<file path="config.mk">
export PLATFORM = ihp-sg13g2
export DESIGN_NAME = uart_rx_cfg
export DESIGN_NICKNAME = d
export VERILOG_FILES = /design/src/rtl/uart_rx_cfg.sv
export SDC_FILE = /design/constraint.sdc
export NUM_CORES = 1
export LEC_CHECK = 0
export BUFFER_PORTS_ARGS = -buffer_cell sg13g2_buf_4
export CAP_MARGIN = 15
export CORE_MARGIN = 17
export CORE_UTILIZATION = 45
export CTS_BUF_LIST = sg13g2_buf_2
export CTS_CLUSTER_SIZE = 7
export DETAILED_ROUTE_END_ITERATION = 12
export SLEW_MARGIN = 25
export SYNTH_ARGS = -nofsm -noshare
export SYNTH_HDL_FRONTEND = slang
export SYNTH_SLANG_ARGS = --single-unit
</file>
<file path="constraint.sdc">
create_clock -name i_clk -period 1.9 [get_ports i_clk]
set_input_delay 0.38 -clock i_clk [delete_from_list [all_inputs] [get_ports i_clk]]
set_output_delay 0.38 -clock i_clk [all_outputs]
set_load 0.05 [all_outputs]
</file>
<file path="src/rtl/uart_rx_cfg.sv">
// uart_rx_cfg -- configurable UART receiver.
//
// Receives asynchronous serial frames (start, DATA_BITS data LSB first,
// optional parity, STOP_BITS stop bits) on i_in and emits one word per
// frame together with per-frame status flags.
//
// Ports:
//   i_clk        system clock, rising edge
//   i_rst_n      asynchronous active-low reset
//   i_in         serial line, idles high (asynchronous to i_clk)
//   o_data       received word (DATA_BITS wide), updated when a frame completes
//   o_valid      one-cycle pulse per completed frame
//   o_parity_err parity mismatch, qualified by o_valid
//   o_frame_err  stop bit sampled low, qualified by o_valid
//   o_break      all-zero frame including the failing stop bit, qualified by o_valid
//   o_busy       receiver is not idle
module uart_rx_cfg #(
  parameter int CLK_FREQ    = 12000000,
  parameter int BAUD        = 9600,
  parameter int DATA_BITS   = 8,
  parameter int PARITY      = 0,
  parameter int STOP_BITS   = 1,
  parameter int SYNC_STAGES = 2
) (
  input  logic                 i_clk,
  input  logic                 i_rst_n,
  input  logic                 i_in,
  output logic [DATA_BITS-1:0] o_data,
  output logic                 o_valid,
  output logic                 o_parity_err,
  output logic                 o_frame_err,
  output logic                 o_break,
  output logic                 o_busy
);

  localparam int CLKS_PER_BIT = CLK_FREQ / BAUD;
  localparam int H            = CLKS_PER_BIT / 2;
  localparam int CW           = $clog2(CLKS_PER_BIT);
  localparam int IW           = $clog2(DATA_BITS);

  localparam logic [CW-1:0] CNT_LO   = CW'(H - 1);
  localparam logic [CW-1:0] CNT_MID  = CW'(H);
  localparam logic [CW-1:0] CNT_HI   = CW'(H + 1);
  localparam logic [CW-1:0] CNT_END  = CW'(CLKS_PER_BIT - 1);
  localparam logic [IW-1:0] IDX_LAST = IW'(DATA_BITS - 1);
  localparam logic          STOP_LAST = 1'(STOP_BITS - 1);

  generate
    if (CLKS_PER_BIT < 8) begin : g_bad_rate
      $error("uart_rx_cfg: CLK_FREQ/BAUD must be at least 8");
    end
    if (DATA_BITS < 5 || DATA_BITS > 9) begin : g_bad_width
      $error("uart_rx_cfg: DATA_BITS must be 5..9");
    end
    if (PARITY < 0 || PARITY > 2) begin : g_bad_parity
      $error("uart_rx_cfg: PARITY must be 0, 1 or 2");
    end
    if (STOP_BITS < 1 || STOP_BITS > 2) begin : g_bad_stop
      $error("uart_rx_cfg: STOP_BITS must be 1 or 2");
    end
    if (SYNC_STAGES < 2) begin : g_bad_sync
      $error("uart_rx_cfg: SYNC_STAGES must be at least 2");
    end
  endgenerate

  typedef enum logic [2:0] {
    IDLE, START, DATA, PARITY_BIT, STOP, WAIT_HIGH
  } state_t;

  state_t                 state_reg, state_next;
  logic [SYNC_STAGES-1:0] sync_reg;
  logic                   prev_reg;
  logic [CW-1:0]          bit_cnt_reg;
  logic [IW-1:0]          idx_reg;
  logic                   stop_idx_reg;
  logic [DATA_BITS-1:0]   shift_reg;
  logic                   smp_a_reg, smp_b_reg;
  logic                   par_err_reg;
  logic                   any_one_reg;

  logic line, fall, maj, at_mid, at_end;
  logic frame_done, stop_bad;

  assign line   = sync_reg[SYNC_STAGES-1];
  assign fall   = prev_reg & ~line;
  // Third sample is the live synchronised line, so the vote resolves at H+1.
  assign maj    = (smp_a_reg & smp_b_reg) | (smp_a_reg & line) | (smp_b_reg & line);
  assign at_mid = (bit_cnt_reg == CNT_HI);
  assign at_end = (bit_cnt_reg == CNT_END);

  // State register.
  always_ff @(posedge i_clk or negedge i_rst_n) begin
    if (!i_rst_n) state_reg <= IDLE;
    else          state_reg <= state_next;
  end

  // Next-state logic.
  always_comb begin
    state_next = state_reg;
    case (state_reg)
      IDLE:       if (fall) state_next = START;
      START: begin
        if (at_mid && maj)  state_next = IDLE;   // false start
        else if (at_end)    state_next = DATA;
      end
      DATA: begin
        if (at_end && idx_reg == IDX_LAST)
          state_next = (PARITY != 0) ? PARITY_BIT : STOP;
      end
      PARITY_BIT: if (at_end) state_next = STOP;
      STOP: begin
        // Decide at mid-bit and leave early so the next start edge is not missed.
        if (at_mid) begin
          if (!maj)                          state_next = WAIT_HIGH;
          else if (stop_idx_reg == STOP_LAST) state_next = IDLE;
        end
      end
      WAIT_HIGH:  if (line) state_next = IDLE;
      default:    state_next = IDLE;
    endcase
  end

  // Output decode.
  always_comb begin
    stop_bad   = (state_reg == STOP) && at_mid && !maj;
    frame_done = (state_reg == STOP) && at_mid && (!maj || stop_idx_reg == STOP_LAST);
    o_busy     = (state_reg != IDLE);
  end

  // Synchroniser, bit timing, shift register and registered outputs.
  always_ff @(posedge i_clk or negedge i_rst_n) begin
    if (!i_rst_n) begin
      sync_reg     <= '1;
      prev_reg     <= 1'b1;
      bit_cnt_reg  <= '0;
      idx_reg      <= '0;
      stop_idx_reg <= 1'b0;
      shift_reg    <= '0;
      smp_a_reg    <= 1'b1;
      smp_b_reg    <= 1'b1;
      par_err_reg  <= 1'b0;
      any_one_reg  <= 1'b0;
      o_data       <= '0;
      o_valid      <= 1'b0;
      o_parity_err <= 1'b0;
      o_frame_err  <= 1'b0;
      o_break      <= 1'b0;
    end else begin
      sync_reg <= {sync_reg[SYNC_STAGES-2:0], i_in};
      prev_reg <= line;
      if (bit_cnt_reg == CNT_LO)  smp_a_reg <= line;
      if (bit_cnt_reg == CNT_MID) smp_b_reg <= line;

      case (state_reg)
        IDLE: begin
          // The detection cycle is count 0 of the start bit.
          bit_cnt_reg  <= fall ? CW'(1) : '0;
          idx_reg      <= '0;
          stop_idx_reg <= 1'b0;
          if (fall) begin
            par_err_reg <= 1'b0;
            any_one_reg <= 1'b0;
          end
        end
        WAIT_HIGH: bit_cnt_reg <= '0;
        default:   bit_cnt_reg <= at_end ? '0 : bit_cnt_reg + CW'(1);
      endcase

      if (state_reg == DATA && at_mid) begin
        shift_reg[idx_reg] <= maj;
        any_one_reg        <= any_one_reg | maj;
      end
      if (state_reg == DATA && at_end && idx_reg != IDX_LAST)
        idx_reg <= idx_reg + IW'(1);

      if (state_reg == PARITY_BIT && at_mid) begin
        // XOR of data and parity bit is 1 for an odd count of ones.
        par_err_reg <= (PARITY == 1) ? ~(^shift_reg ^ maj) : (^shift_reg ^ maj);
        any_one_reg <= any_one_reg | maj;
      end

      // Only reached when a good stop bit was not the last one.
      if (state_reg == STOP && at_end)
        stop_idx_reg <= stop_idx_reg + 1'b1;

      o_valid      <= frame_done;
      o_parity_err <= frame_done & par_err_reg;
      o_frame_err  <= stop_bad;
      o_break      <= stop_bad & ~any_one_reg;
      if (frame_done) o_data <= shift_reg;
    end
  end

endmodule

</file>
=== Word level (Yosys, flattened, before mapping) ===
Index checks and enable logic that the tools add are counted.

* Memories: 0
* Bits in read-only memories: 0
* Logic and storage cells: 102
* Bits in latches: 0
* Output and inout port bits: 13
* Bits of input ports: 3
* Bits in writable memories: 0
* Flip-flop bits (word level): 45

* $lt $le $gt $ge: 2
* Eq/ne operators: 18
* Divide/modulo/power cells: 0
* Shift-type cells: 0
* Multipliers: 0
* Bitwise logic cells: 13
* Mux-type cells: 25
* Reduce and logical (&&, ||, !) cells: 25
* $add $sub $neg: 3

{| class="wikitable"
|+ Operator list
! kind !! number
|-
| == test 11 x 10 -> 1 bit (second input constant) || 3
|-
| two-way mux 3 bit || 11
|-
| one-hot mux 11 bit (2 select lines) || 1
|-
| one-hot mux 3 bit (6 select lines) || 1
|-
| adder 11 x 1 -> 11 bit (second input constant) || 1
|-
| == test 11 bit (second input constant) || 1
|-
| logical AND 1 bit || 11
|-
| two-way mux 11 bit || 1
|-
| != test 2 bit (second input constant) || 5
|-
| == test 3 bit (second input constant) || 3
|-
| two-way mux 1 bit || 9
|-
| != test 3 bit (second input constant) || 3
|-
| nonzero test 3 bit || 3
|-
| bitwise mux 8 bit || 1
|-
| nonzero test 2 bit || 4
|-
| XOR reduction 8 bit || 1
|-
| AND reduction 7 bit || 1
|-
| AND 1 bit || 6
|-
| == test 3 x 2 -> 1 bit (second input constant) || 2
|-
| less-than comparator 3 x 4 -> 1 bit (second input constant) || 1
|-
| AND reduction 2 bit || 2
|-
| adder 3 x 1 -> 3 bit (second input constant) || 1
|-
| demux 1 bit (select 3 bit) || 1
|-
| == test 3 x 1 -> 1 bit (second input constant) || 1
|-
| 8 further kinds || 12
|}

=== Logic depth before layout (Yosys ltp) ===
Gate-level depths: netlist of the first run.

* Word-level depth: 7
* Gate-level depth with buffers: 6

=== Worst setup path before layout of the first run ===
No wires, ideal clock.

* Path type: flip-flop to flip-flop
* Start: register bit_cnt_reg[0]
* End: register shift_reg[0]
* Path slack: 771 ps
* Setup time: 122 ps
* Cell stages (with the launch flop): 7
* Period minus slack after synthesis: 1,129 ps
* Arrival time: 1,007 ps
* Required time: 1,778 ps
* Path buffers: 1
* Path through: dfrbpq_1 nand2b_2 nor3_2 nand4_1 buf_4 nor4_2 mux2_1

* Longest elaborated chain between the ends: 2

{| class="wikitable"
|+ Ends and longest elaborated chain
! element !! RTL line !! text
|-
| start: declaration || 73 || <nowiki>logic [CW-1:0] bit_cnt_reg;</nowiki>
|-
| start signal: assignment || 157 || <nowiki>bit_cnt_reg <= fall ? CW'(1) : '0;</nowiki>
|-
| start signal: assignment || 166 || <nowiki>default: bit_cnt_reg <= at_end ? '0 : bit_cnt_reg + CW'(1);</nowiki>
|-
| == test 11 x 10 -> 1 bit || 88 || <nowiki>assign at_mid = (bit_cnt_reg == CNT_HI);</nowiki>
|-
| logical AND 1 bit || 169 || <nowiki>if (state_reg == DATA && at_mid) begin</nowiki>
|-
| end signal: indexed assignment || 170 || <nowiki>shift_reg[idx_reg] <= maj;</nowiki>
|-
| end: declaration || 76 || <nowiki>logic [DATA_BITS-1:0] shift_reg;</nowiki>
|}

No other way between the ends.
A chain may end at the register's enable or synchronous reset.

=== Worst setup path after layout of the first run ===
* Start: register state_reg[2]
* End: output port o_busy

* Longest elaborated chain between the ends: 1

{| class="wikitable"
|+ Ends and longest elaborated chain
! element !! RTL line !! text
|-
| start: declaration || 70 || <nowiki>state_t state_reg, state_next;</nowiki>
|-
| start signal: assignment || 94 || <nowiki>else state_reg <= state_next;</nowiki>
|-
| nonzero test 3 bit || 127 || <nowiki>o_busy = (state_reg != IDLE);</nowiki>
|-
| end: declaration || 33 || <nowiki>output logic o_busy</nowiki>
|}

No other way between the ends.

==> impl_metrics.csv, run 1 <==
group,metric,value,unit
outcome,status,"finished clean",
clocking,post-cts-setup-buffers,0,
worst_setup_path,arrival,1.13,ns
logic_synthesis,yosys_warnings,1,
timing,hold_violations,0,
clocking,clk_pin_slew_worst_paths,0.07,ns
worst_setup_path,cp-end-kind,"output port",
clocking,cts_buffer_depth,2,
routing,routedWlPerCell,24.1,um
routing,via_per_inst,6.39,
worst_setup_path,start_kind,"flop",
floorplanning,fp-row-count,24,
grt,antenna_found_initial,0,
layout,largest_register_ffs,11,
layout,fin_nets,235,
timing,finalSetupViolCount,0,
floorplanning,die_area,16600,sq um
timing,min_period,1.51,ns
min_path,worstHoldStart,"sync_reg[0]",
job,max_cap_violations,0,
floorplanning,die_x,129,um
logic_synthesis,syn_nets,205,
routing,dr_wl_metal4,44,um
floorplanning,dieHeight,129,um
logic_synthesis,synth_cell_types,32,
layout,utilization,0.509,
floorplanning,boundaryPins,16,
timing,min_period_over_period,0.792,
logic_synthesis,synth_xor_xnor_area_share,0.0609,
timing,relSlewSlack,0.826,
logic_synthesis,synth-compound-area-share,0.0501,
routing,drc,0,
logic_synthesis,ys_ff_latch,45,
clocking,tritoncts,"done",
logic_synthesis,post-synth-top-count-cell,"dfrbpq_1",
logic_synthesis,yosysTopAreaCell,"dfrbpq_1",
logic_synthesis,synth_area_leaders,"dfrbpq_1 54%, mux2_1 9.4%, nor4_2 4.8%, xnor2_1 3.9%, nand2_1 3.2%",
power_and_ir_drop,power_density,413,nW/um^2
grt,use_metal4,0.000575,
routing,wl_metal2,2810,um
clocking,clk_latency,0.27,ns
grt,grt_max_degree,9,
min_path,hold_depth,0,
floorplanning,coreArea,8580,sq um
floorplanning,tap_cells,0,
grt,grt.total_usage,0.0515,
timing,final.setup.tns,0,ns
min_path,min_to,"sync_reg[1]",
worst_setup_path,cp_cell_sequence,"buf_1, nor3_1, inv_1, buf_4",
worst_setup_path,path_class,"flop to output port",
timing,rsz0062_at_grt,"false",
layout,fin_cells,233,
grt,grt_pass1_wl,9400,um
logic_synthesis,synthCells,202,
routing,wl,5620,um
grt,first_global_vias,1624,
timing,tightest_slew,0.436,ns
clocking,numCtsBuffers,9,
layout,drive_gt1_frac,0.176,
worst_setup_path,crit_fanout,7,
worst_setup_path,critical_path.top_delay_family,"buffers and inverters",
logic_synthesis,synthSimpleGateAreaFrac,0.221,
layout,syn2layout_area_growth,7.74,%
routing,first_iter_violations,93,
worst_setup_path,rr_worst_depth,5,
placement,placedCellCount,221,
logic_synthesis,synth_comb_area_leader,"simple AND/OR/NAND/NOR gates",
power_and_ir_drop,total_leakage_power,0.284,uW
worst_setup_path,rrSetupSlack,0.47,ns
worst_setup_path,crit_required,1.52,ns
timing,fin_skew,0.00896,ns
routing,first_pass_iters,4,
logic_synthesis,synth.top_cell.area_share,0.544,
power_and_ir_drop,ir_drop,2.70,mV
worst_setup_path,r2r-end,"o_data[6]",
placement,place.port_buffers,15,
grt,gr-total-overflow,0,
clocking,cts_resized,0,
timing,drv_slew,0,
worst_setup_path,slowest_stage,"dfrbpq_1",
logic_synthesis,synth_top_cells_by_count,"45 x dfrbpq_1, 21 x mux2_1, 18 x nand2_1",
routing,ant_nets,0,
grt,grt_use_metal3,0.0871,
logic_synthesis,ys.flop_type,"dfrbpq_1",
worst_setup_path,cp_slowest_stage_delay,0.25,ns
clocking,cts_root_buf,"buf_2",
clocking,cts_hold_buf,0,
logic_synthesis,ys_seq_area_frac,0.544,
placement,hpwl,4170,um
routing,metal3_length,2750,um
routing,via_count,1489,
worst_setup_path,r2r_start,"sync_reg[1]",
min_path,min-delay-path-class,"flop to flop",
worst_setup_path,critical_path.n_buffers_inverters,3,
logic_synthesis,syn_area,4050,sq um
grt,grt_use_metal2,0.122,
floorplanning,start_util,0.473,
clocking,clock-sinks,45,
clocking,h-tree-depth,3,
grt,busiest_layer,"Metal2",
timing,drv_fanout,0,
timing,fmax,0.664,GHz
placement,globalplace.congestion,0.470,
logic_synthesis,syn_area_per_cell,20.1,sq um
power_and_ir_drop,power,1800,uW
logic_synthesis,synthMuxAreaShare,0.0940,
layout,diodes,0,
==> metrics by stage <==
step / setup slack [ns] / hold slack [ns] / area (sq um)
after floorplan: 0.771 / 0.184 / 4050
after global placement: 0.529 / 0.188 / 4270
after detailed placement: 0.471 / 0.189 / 4270
after CTS: 0.389 / 0.209 / 4370
after global routing: 0.252 / 0.193 / 4370
final: 0.395 / 0.208 / 4370
==> placed cells by master (no fill, tap or decap), drive strengths merged <==
cell    synthesis  final
nor4           10     10
nor2           14     14
nand4           4      4
dfrbpq         45     45
and3            2      2
o21ai           8      8
xnor2          11     11
xor2            6      6
nand3           7      7
nand2          18     18
a21o            3      3
or4             1      1
a221oi          2      2
and2            8      8
and4            2      2
nand2b          5      5
mux2           21     21
a21oi           7      7
buf             6     34
inv             9     12
nor2b           3      3
nor3            6      6
or2             2      2
nand3b          2      2
==> metal layers <==
layer | part of all wire | vias up
Metal1 | - | 794
Metal5 | 0.0034 | -
Metal3 | 0.49 | 12
Metal4 | 0.0078 | 4
Metal2 | 0.50 | 679
==> cell type report <==
type | count | area, sq um
Timing Repair Buffer | 25 | 290
Clock buffer | 9 | 81.6
Sequential cell | 45 | 2200
Multi-Input combinational cell | 142 | 1730
Inverter | 9 | 49.0
Fill cell | 483 | 4210
Clock inverter | 3 | 16.3
==> where the power goes <==
part	internal (uW)	total (uW)	switching (uW)
sequential	1350	1400	52.5
combinational	52.2	104	52.1
clock	98.2	294	196
==> cell families after synthesis <==
kind of cell,count (synthesis)
AND/OR/NAND/NOR,84
multiplexers,21
AO/OA/AOI/OAI,20
flip-flops,45
buffers and inverters,15
XOR/XNOR,17
==> worst max-delay path by stage <==
stage,startpoint,end,cells past startpoint
finish,state_reg[2],o_busy,4
global route,state_reg[2],o_busy,4
CTS,state_reg[2],o_busy,4
global placement,sync_reg[1],o_data[0],5
detailed placement,sync_reg[1],o_data[0],5
floorplan,bit_cnt_reg[0],shift_reg[0],6
No activity file was read; power rests on OpenSTA's default activity.
==> run 2, diff against run 1 <==
--- a/config.mk
+++ b/config.mk
@@ -5,6 +5,7 @@
 export SDC_FILE = /design/constraint.sdc
 export NUM_CORES = 1
 export LEC_CHECK = 0
+export ABC_AREA = 1
 export BUFFER_PORTS_ARGS = -buffer_cell sg13g2_buf_4
 export CAP_MARGIN = 15
 export CORE_MARGIN = 17
==> constraint.sdc (replaced) <==
create_clock -name i_clk -period 1.57 [get_ports i_clk]
set_input_delay 0.314 -clock i_clk [delete_from_list [all_inputs] [get_ports i_clk]]
set_output_delay 0.314 -clock i_clk [all_outputs]
set_load 0.05 [all_outputs]
==> run 2 against run 1 <==
Clock skew barely moved; routed wire length fell by 2.2%; combinational power rose to 3.4 times the previous value; global-route usage fell by 0.060 points; sequential power rose by 21%; utilization barely moved; hold slack got worse by 0.045 ns; sequential share of layout area rose by 1.1 points.
==> impl_metrics.csv, run 2 <==
group,metric,value,unit
floorplanning,die_area,16100,sq um
floorplanning,dieHeight,127,um
min_path,hold_depth,2,
clocking,cts_resized,0,
grt,grt_pass1_wl,8970,um
routing,metal3_length,2700,um
logic_synthesis,ys_ff_latch,45,
logic_synthesis,yosysTopAreaCell,"dfrbpq_1",
logic_synthesis,synthCells,238,
floorplanning,start_util,0.462,
timing,finalSetupViolCount,0,
layout,largest_register_ffs,11,
floorplanning,tap_cells,0,
clocking,tritoncts,"done",
routing,ant_nets,0,
clocking,clk_latency,0.26,ns
grt,gr-total-overflow,0,
clocking,cts_root_buf,"buf_2",
timing,tightest_slew,0.275,ns
timing,fmax,0.706,GHz
routing,routedWlPerCell,20.0,um
timing,drv_slew,0,
timing,min_period,1.42,ns
worst_setup_path,cp_slowest_stage_delay,0.26,ns
routing,via_count,1595,
placement,hpwl,4220,um
worst_setup_path,rrSetupSlack,0.21,ns
routing,first_iter_violations,40,
timing,fin_skew,0.00943,ns
floorplanning,coreArea,8400,sq um
timing,final.setup.tns,0,ns
routing,dr_wl_metal4,127,um
timing,relSlewSlack,0.890,
routing,drc,0,
routing,wl,5500,um
floorplanning,die_x,127,um
layout,fin_nets,277,
grt,antenna_found_initial,0,
grt,grt_max_degree,9,
worst_setup_path,rr_worst_depth,10,
timing,setup_slack,0.154,ns
logic_synthesis,synth_cell_types,26,
outcome,status,"finished clean",
logic_synthesis,post-synth-top-count-cell,"nand2_1",
logic_synthesis,syn_area_per_cell,16.3,sq um
layout,syn2layout_area_growth,10.0,%
floorplanning,fp-row-count,24,
grt,grt.total_usage,0.0509,
logic_synthesis,yosys_warnings,1,
timing,rsz0062_at_grt,"false",
min_path,min-delay-path-class,"primary input to flop",
layout,diodes,0,
worst_setup_path,path_class,"flop to output port",
job,max_cap_violations,0,
worst_setup_path,cp_cell_sequence,"nor3_1, buf_1, inv_1, buf_4",
clocking,h-tree-depth,3,
timing,hold_violations,0,
power_and_ir_drop,total_leakage_power,0.273,uW
placement,globalplace.congestion,0.453,
power_and_ir_drop,power,2390,uW
logic_synthesis,synth_area_leaders,"dfrbpq_1 57%, nand2_1 9.3%, nor2_1 4.9%, nand3_1 4.0%, inv_1 3.8%",
logic_synthesis,synth_top_cells_by_count,"50 x nand2_1, 45 x dfrbpq_1, 27 x inv_1",
layout,final_common_cell,"nand2_1",
worst_setup_path,start_kind,"flop",
timing,min_period_over_period,0.902,
logic_synthesis,syn_area,3890,sq um
clocking,numCtsBuffers,9,
grt,first_global_vias,1645,
worst_setup_path,crit_fanout,7,
routing,first_pass_iters,4,
layout,layout_common_cells,"50 x nand2_1, 45 x dfrbpq_1, 30 x inv_1, 26 x nor2_1, 17 x nand3_1",
worst_setup_path,arrival,1.10,ns
timing,drv_fanout,0,
layout,utilization,0.509,
clocking,clk_pin_slew_worst_paths,0.07,ns
worst_setup_path,crit_required,1.26,ns
routing,wl_metal2,2660,um
placement,dp_slack,0.165,ns
worst_setup_path,cp-end-kind,"output port",
power_and_ir_drop,power_density,559,nW/um^2
logic_synthesis,ys.flop_type,"dfrbpq_1",
logic_synthesis,synth.top_cell.area_share,0.567,
logic_synthesis,ys_seq_area_frac,0.567,
floorplanning,boundaryPins,16,
power_and_ir_drop,ir_drop,6.35,mV
clocking,clock-sinks,45,
routing,via_per_inst,5.80,
clocking,cts_hold_buf,0,
layout,drive_gt1_frac,0.142,
clocking,cts_buffer_depth,2,
logic_synthesis,syn_nets,241,
worst_setup_path,slowest_stage,"dfrbpq_1",
placement,place.port_buffers,15,
clocking,post-cts-setup-buffers,0,
[run 2: changes by cell type after synthesis, sizes merged, moves of 3 or more]
cell,change
a21o,-3
nand2,+35
nand2b,-4
mux2,-13
nor3,+12
xor2,-4
inv,+20
xnor2,-6
buf,-4
nand3,+10
nor4,-9
nor2,+16
and2,-5
[run 2: final cells by class]
cell class              instances  area [sq um]
clock buffers                   9          81.6
clock inverters                 3          16.3
fillers                       494          4130
inverters                      29           165
multi-input cells             162          1500
flip-flops and latches         45          2200
repair buffers                 27           308
[run 2: logic make-up after synthesis]
group | synth area share
flip-flops | 0.567
buffers and inverters | 0.0467
AND/OR/NAND/NOR | 0.287
XOR/XNOR | 0.0261
multiplexers | 0.0373
AO/OA/AOI/OAI | 0.0359
[run 2: critical path, delay by kind of cell, from the launching register on]
kind	cells	cell delay (ns)
and+or+nand+nor	1	0.23
buffers and inverters	3	0.36
DFF	1	0.26
[run 2: final timing paths]
path,startpoint,end
max in group asynchronous,i_rst_n,bit_cnt_reg[7]
worst min register to register,sync_reg[0],sync_reg[1]
worst min-delay path,i_in,sync_reg[0]
worst max-delay path,state_reg[0],o_busy
min in group asynchronous,i_rst_n,o_data[2]
worst max register to register,bit_cnt_reg[9],o_data[5]
[run 2: stage by stage]
stage          hold slack (ns)  instances  cell area, sq um
2_1_floorplan            0.184        238              3890
3_3_place_gp             0.186        263              4180
3_5_place_dp             0.184        263              4180
4_1_cts                  0.153        275              4270
5_1_grt                  0.118        275              4280
6_report                 0.162        275              4280
[run 2: where the power goes]
group          switching, uW  internal (uW)
logic                    239            113
registers               52.9           1630
clock network            232            119
[run 2: layer usage]
layer,GRT usage,up-vias,part of all wire
Metal3,0.0896,26,0.49
Metal2,0.117,694,0.48
Metal4,0,2,0.023
Metal1,-,873,-
Metal5,0,-,0.0024
==> run 3, diff against run 2 <==
--- a/config.mk
+++ b/config.mk
@@ -13,7 +13,9 @@
 export CTS_BUF_LIST = sg13g2_buf_2
 export CTS_CLUSTER_SIZE = 7
 export DETAILED_ROUTE_END_ITERATION = 12
+export PLACE_DENSITY = 0.6
 export SLEW_MARGIN = 25
 export SYNTH_ARGS = -nofsm -noshare
 export SYNTH_HDL_FRONTEND = slang
 export SYNTH_SLANG_ARGS = --single-unit
+export TNS_END_PERCENT = 5
==> run 3 against run 2 <==
Count of clock-buffer cells in the layout unchanged; clock power rose by 1%; maximum frequency shrank 0.62%; cell area increased by 0.47%; die area stayed put; flip-flop and latch count did not move; total power hardly changed; routed wire length up 0.25%; register-to-register slack better by 0.04 ns; first-iteration DRC count fell by 13%; combinational power is essentially flat; critical path type unchanged; critical endpoint unchanged; largest cell class unchanged.
==> impl_metrics.csv, run 3 (synthesis gave the netlist of run 2 again) <==
group,metric,value,unit
timing,tightest_slew,0.300,ns
clocking,numCtsBuffers,9,
layout,fin_nets,279,
layout,largest_register_ffs,11,
grt,antenna_found_initial,0,
timing,setup_slack,0.145,ns
layout,diodes,0,
grt,first_global_vias,1700,
routing,via_count,1570,
timing,min_period,1.42,ns
grt,grt_max_degree,9,
clocking,post-cts-setup-buffers,0,
power_and_ir_drop,ir_drop,8.49,mV
floorplanning,fp-row-count,24,
routing,via_per_inst,5.67,
worst_setup_path,cp_cell_sequence,"nor3_1, buf_1, inv_1, buf_4",
timing,drv_fanout,0,
clocking,cts_buffer_depth,2,
timing,min_period_over_period,0.907,
layout,drive_gt1_frac,0.141,
min_path,min-delay-path-class,"primary input to flop",
layout,layout_common_cells,"50 x nand2_1, 45 x dfrbpq_1, 30 x inv_1, 26 x nor2_1, 17 x nand3_1",
timing,relSlewSlack,0.880,
clocking,clock-sinks,45,
worst_setup_path,crit_fanout,7,
layout,final_common_cell,"nand2_1",
timing,drv_slew,0,
routing,first_pass_iters,3,
routing,routedWlPerCell,19.9,um
routing,first_iter_violations,35,
outcome,status,"finished clean",
floorplanning,coreArea,8400,sq um
timing,hold_violations,0,
placement,dp_slack,0.261,ns
power_and_ir_drop,power_density,556,nW/um^2
power_and_ir_drop,power,2390,uW
grt,grt_pass1_wl,9370,um
worst_setup_path,path_class,"flop to output port",
clocking,clk_latency,0.26,ns
routing,drc,0,
layout,syn2layout_area_growth,10.6,%
job,max_cap_violations,0,
layout,fillers,496,
timing,rsz0062_at_grt,"false",
clocking,cts_root_buf,"buf_2",
placement,hpwl,4250,um
clocking,h-tree-depth,3,
clocking,cts_resized,0,
timing,fmax,0.702,GHz
layout,utilization,0.511,
timing,whs,0.171,ns
floorplanning,dieHeight,127,um
floorplanning,die_area,16100,sq um
floorplanning,boundaryPins,16,
worst_setup_path,arrival,1.11,ns
floorplanning,tap_cells,0,
routing,ant_nets,0,
power_and_ir_drop,total_leakage_power,0.271,uW
floorplanning,die_x,127,um
grt,gr-total-overflow,0,
worst_setup_path,slowest_stage,"dfrbpq_1",
worst_setup_path,cp_slowest_stage_delay,0.25,ns
clocking,cts_hold_buf,0,
timing,final.setup.tns,0,ns
routing,wl,5510,um
grt,grt.total_usage,0.0528,
worst_setup_path,start_kind,"flop",
clocking,clk_pin_slew_worst_paths,0.06,ns
timing,finalSetupViolCount,0,
clocking,tritoncts,"done",
placement,place.port_buffers,15,
timing,fin_skew,0.0106,ns
floorplanning,start_util,0.462,
worst_setup_path,cp-end-kind,"output port",
worst_setup_path,crit_required,1.26,ns
placement,globalplace.congestion,0.453,
-- run 3: cell types whose count changed in the layout (fill, tap and decap cells not counted) --
cell	previous run	this run
buf_2	11	10
buf_4	15	16
buf_1	10	12
-- run 3: critical path, delay by kind of cell (launching register included) --
kind	cells	cell delay (ns)
buf+inv	3	0.38
flops	1	0.25
simple gates	1	0.23
-- run 3: worst paths after layout --
check	startpoint	to	slack [ns]	cells after the start
max	state_reg[0]	o_busy	0.15	4
min	i_in	sync_reg[0]	0.17	2
min in group asynchronous	i_rst_n	shift_reg[0]	0.26	1
max reg2reg	bit_cnt_reg[9]	o_data[6]	0.25	10
min reg2reg	sync_reg[0]	sync_reg[1]	0.20	0
max in group asynchronous	i_rst_n	bit_cnt_reg[0]	0.89	3
-- run 3: area by class of cell --
cell class	count	area, sq um	share of cell area
inverter	29	165	0.0384
clock inverter	3	16.3	0.00380
clock buffer	9	81.6	0.0190
sequential	45	2200	0.513
multi-input combinational	162	1500	0.349
timing repair buffer	29	328	0.0764
-- run 3: through the flow --
stage,cells,instance area [sq um]
2_1_floorplan,238,3890
3_3_place_gp,265,4200
3_5_place_dp,265,4200
4_1_cts,277,4300
5_1_grt,277,4300
6_report,277,4300
-- run 3: report_power, final --
group	internal [uW]	switching, uW	total, uW
Sequential	1630	51.0	1680
Combinational	114	236	350
Clock	119	237	356
Total	1870	524	2390
-- run 3: layer usage --
layer   vias up  GRT usage  wire length (um)
Metal5        -          0                 0
Metal4        0          0                29
Metal3        6     0.0955              2830
Metal2      687      0.118              2660
Metal1      877          -                 -
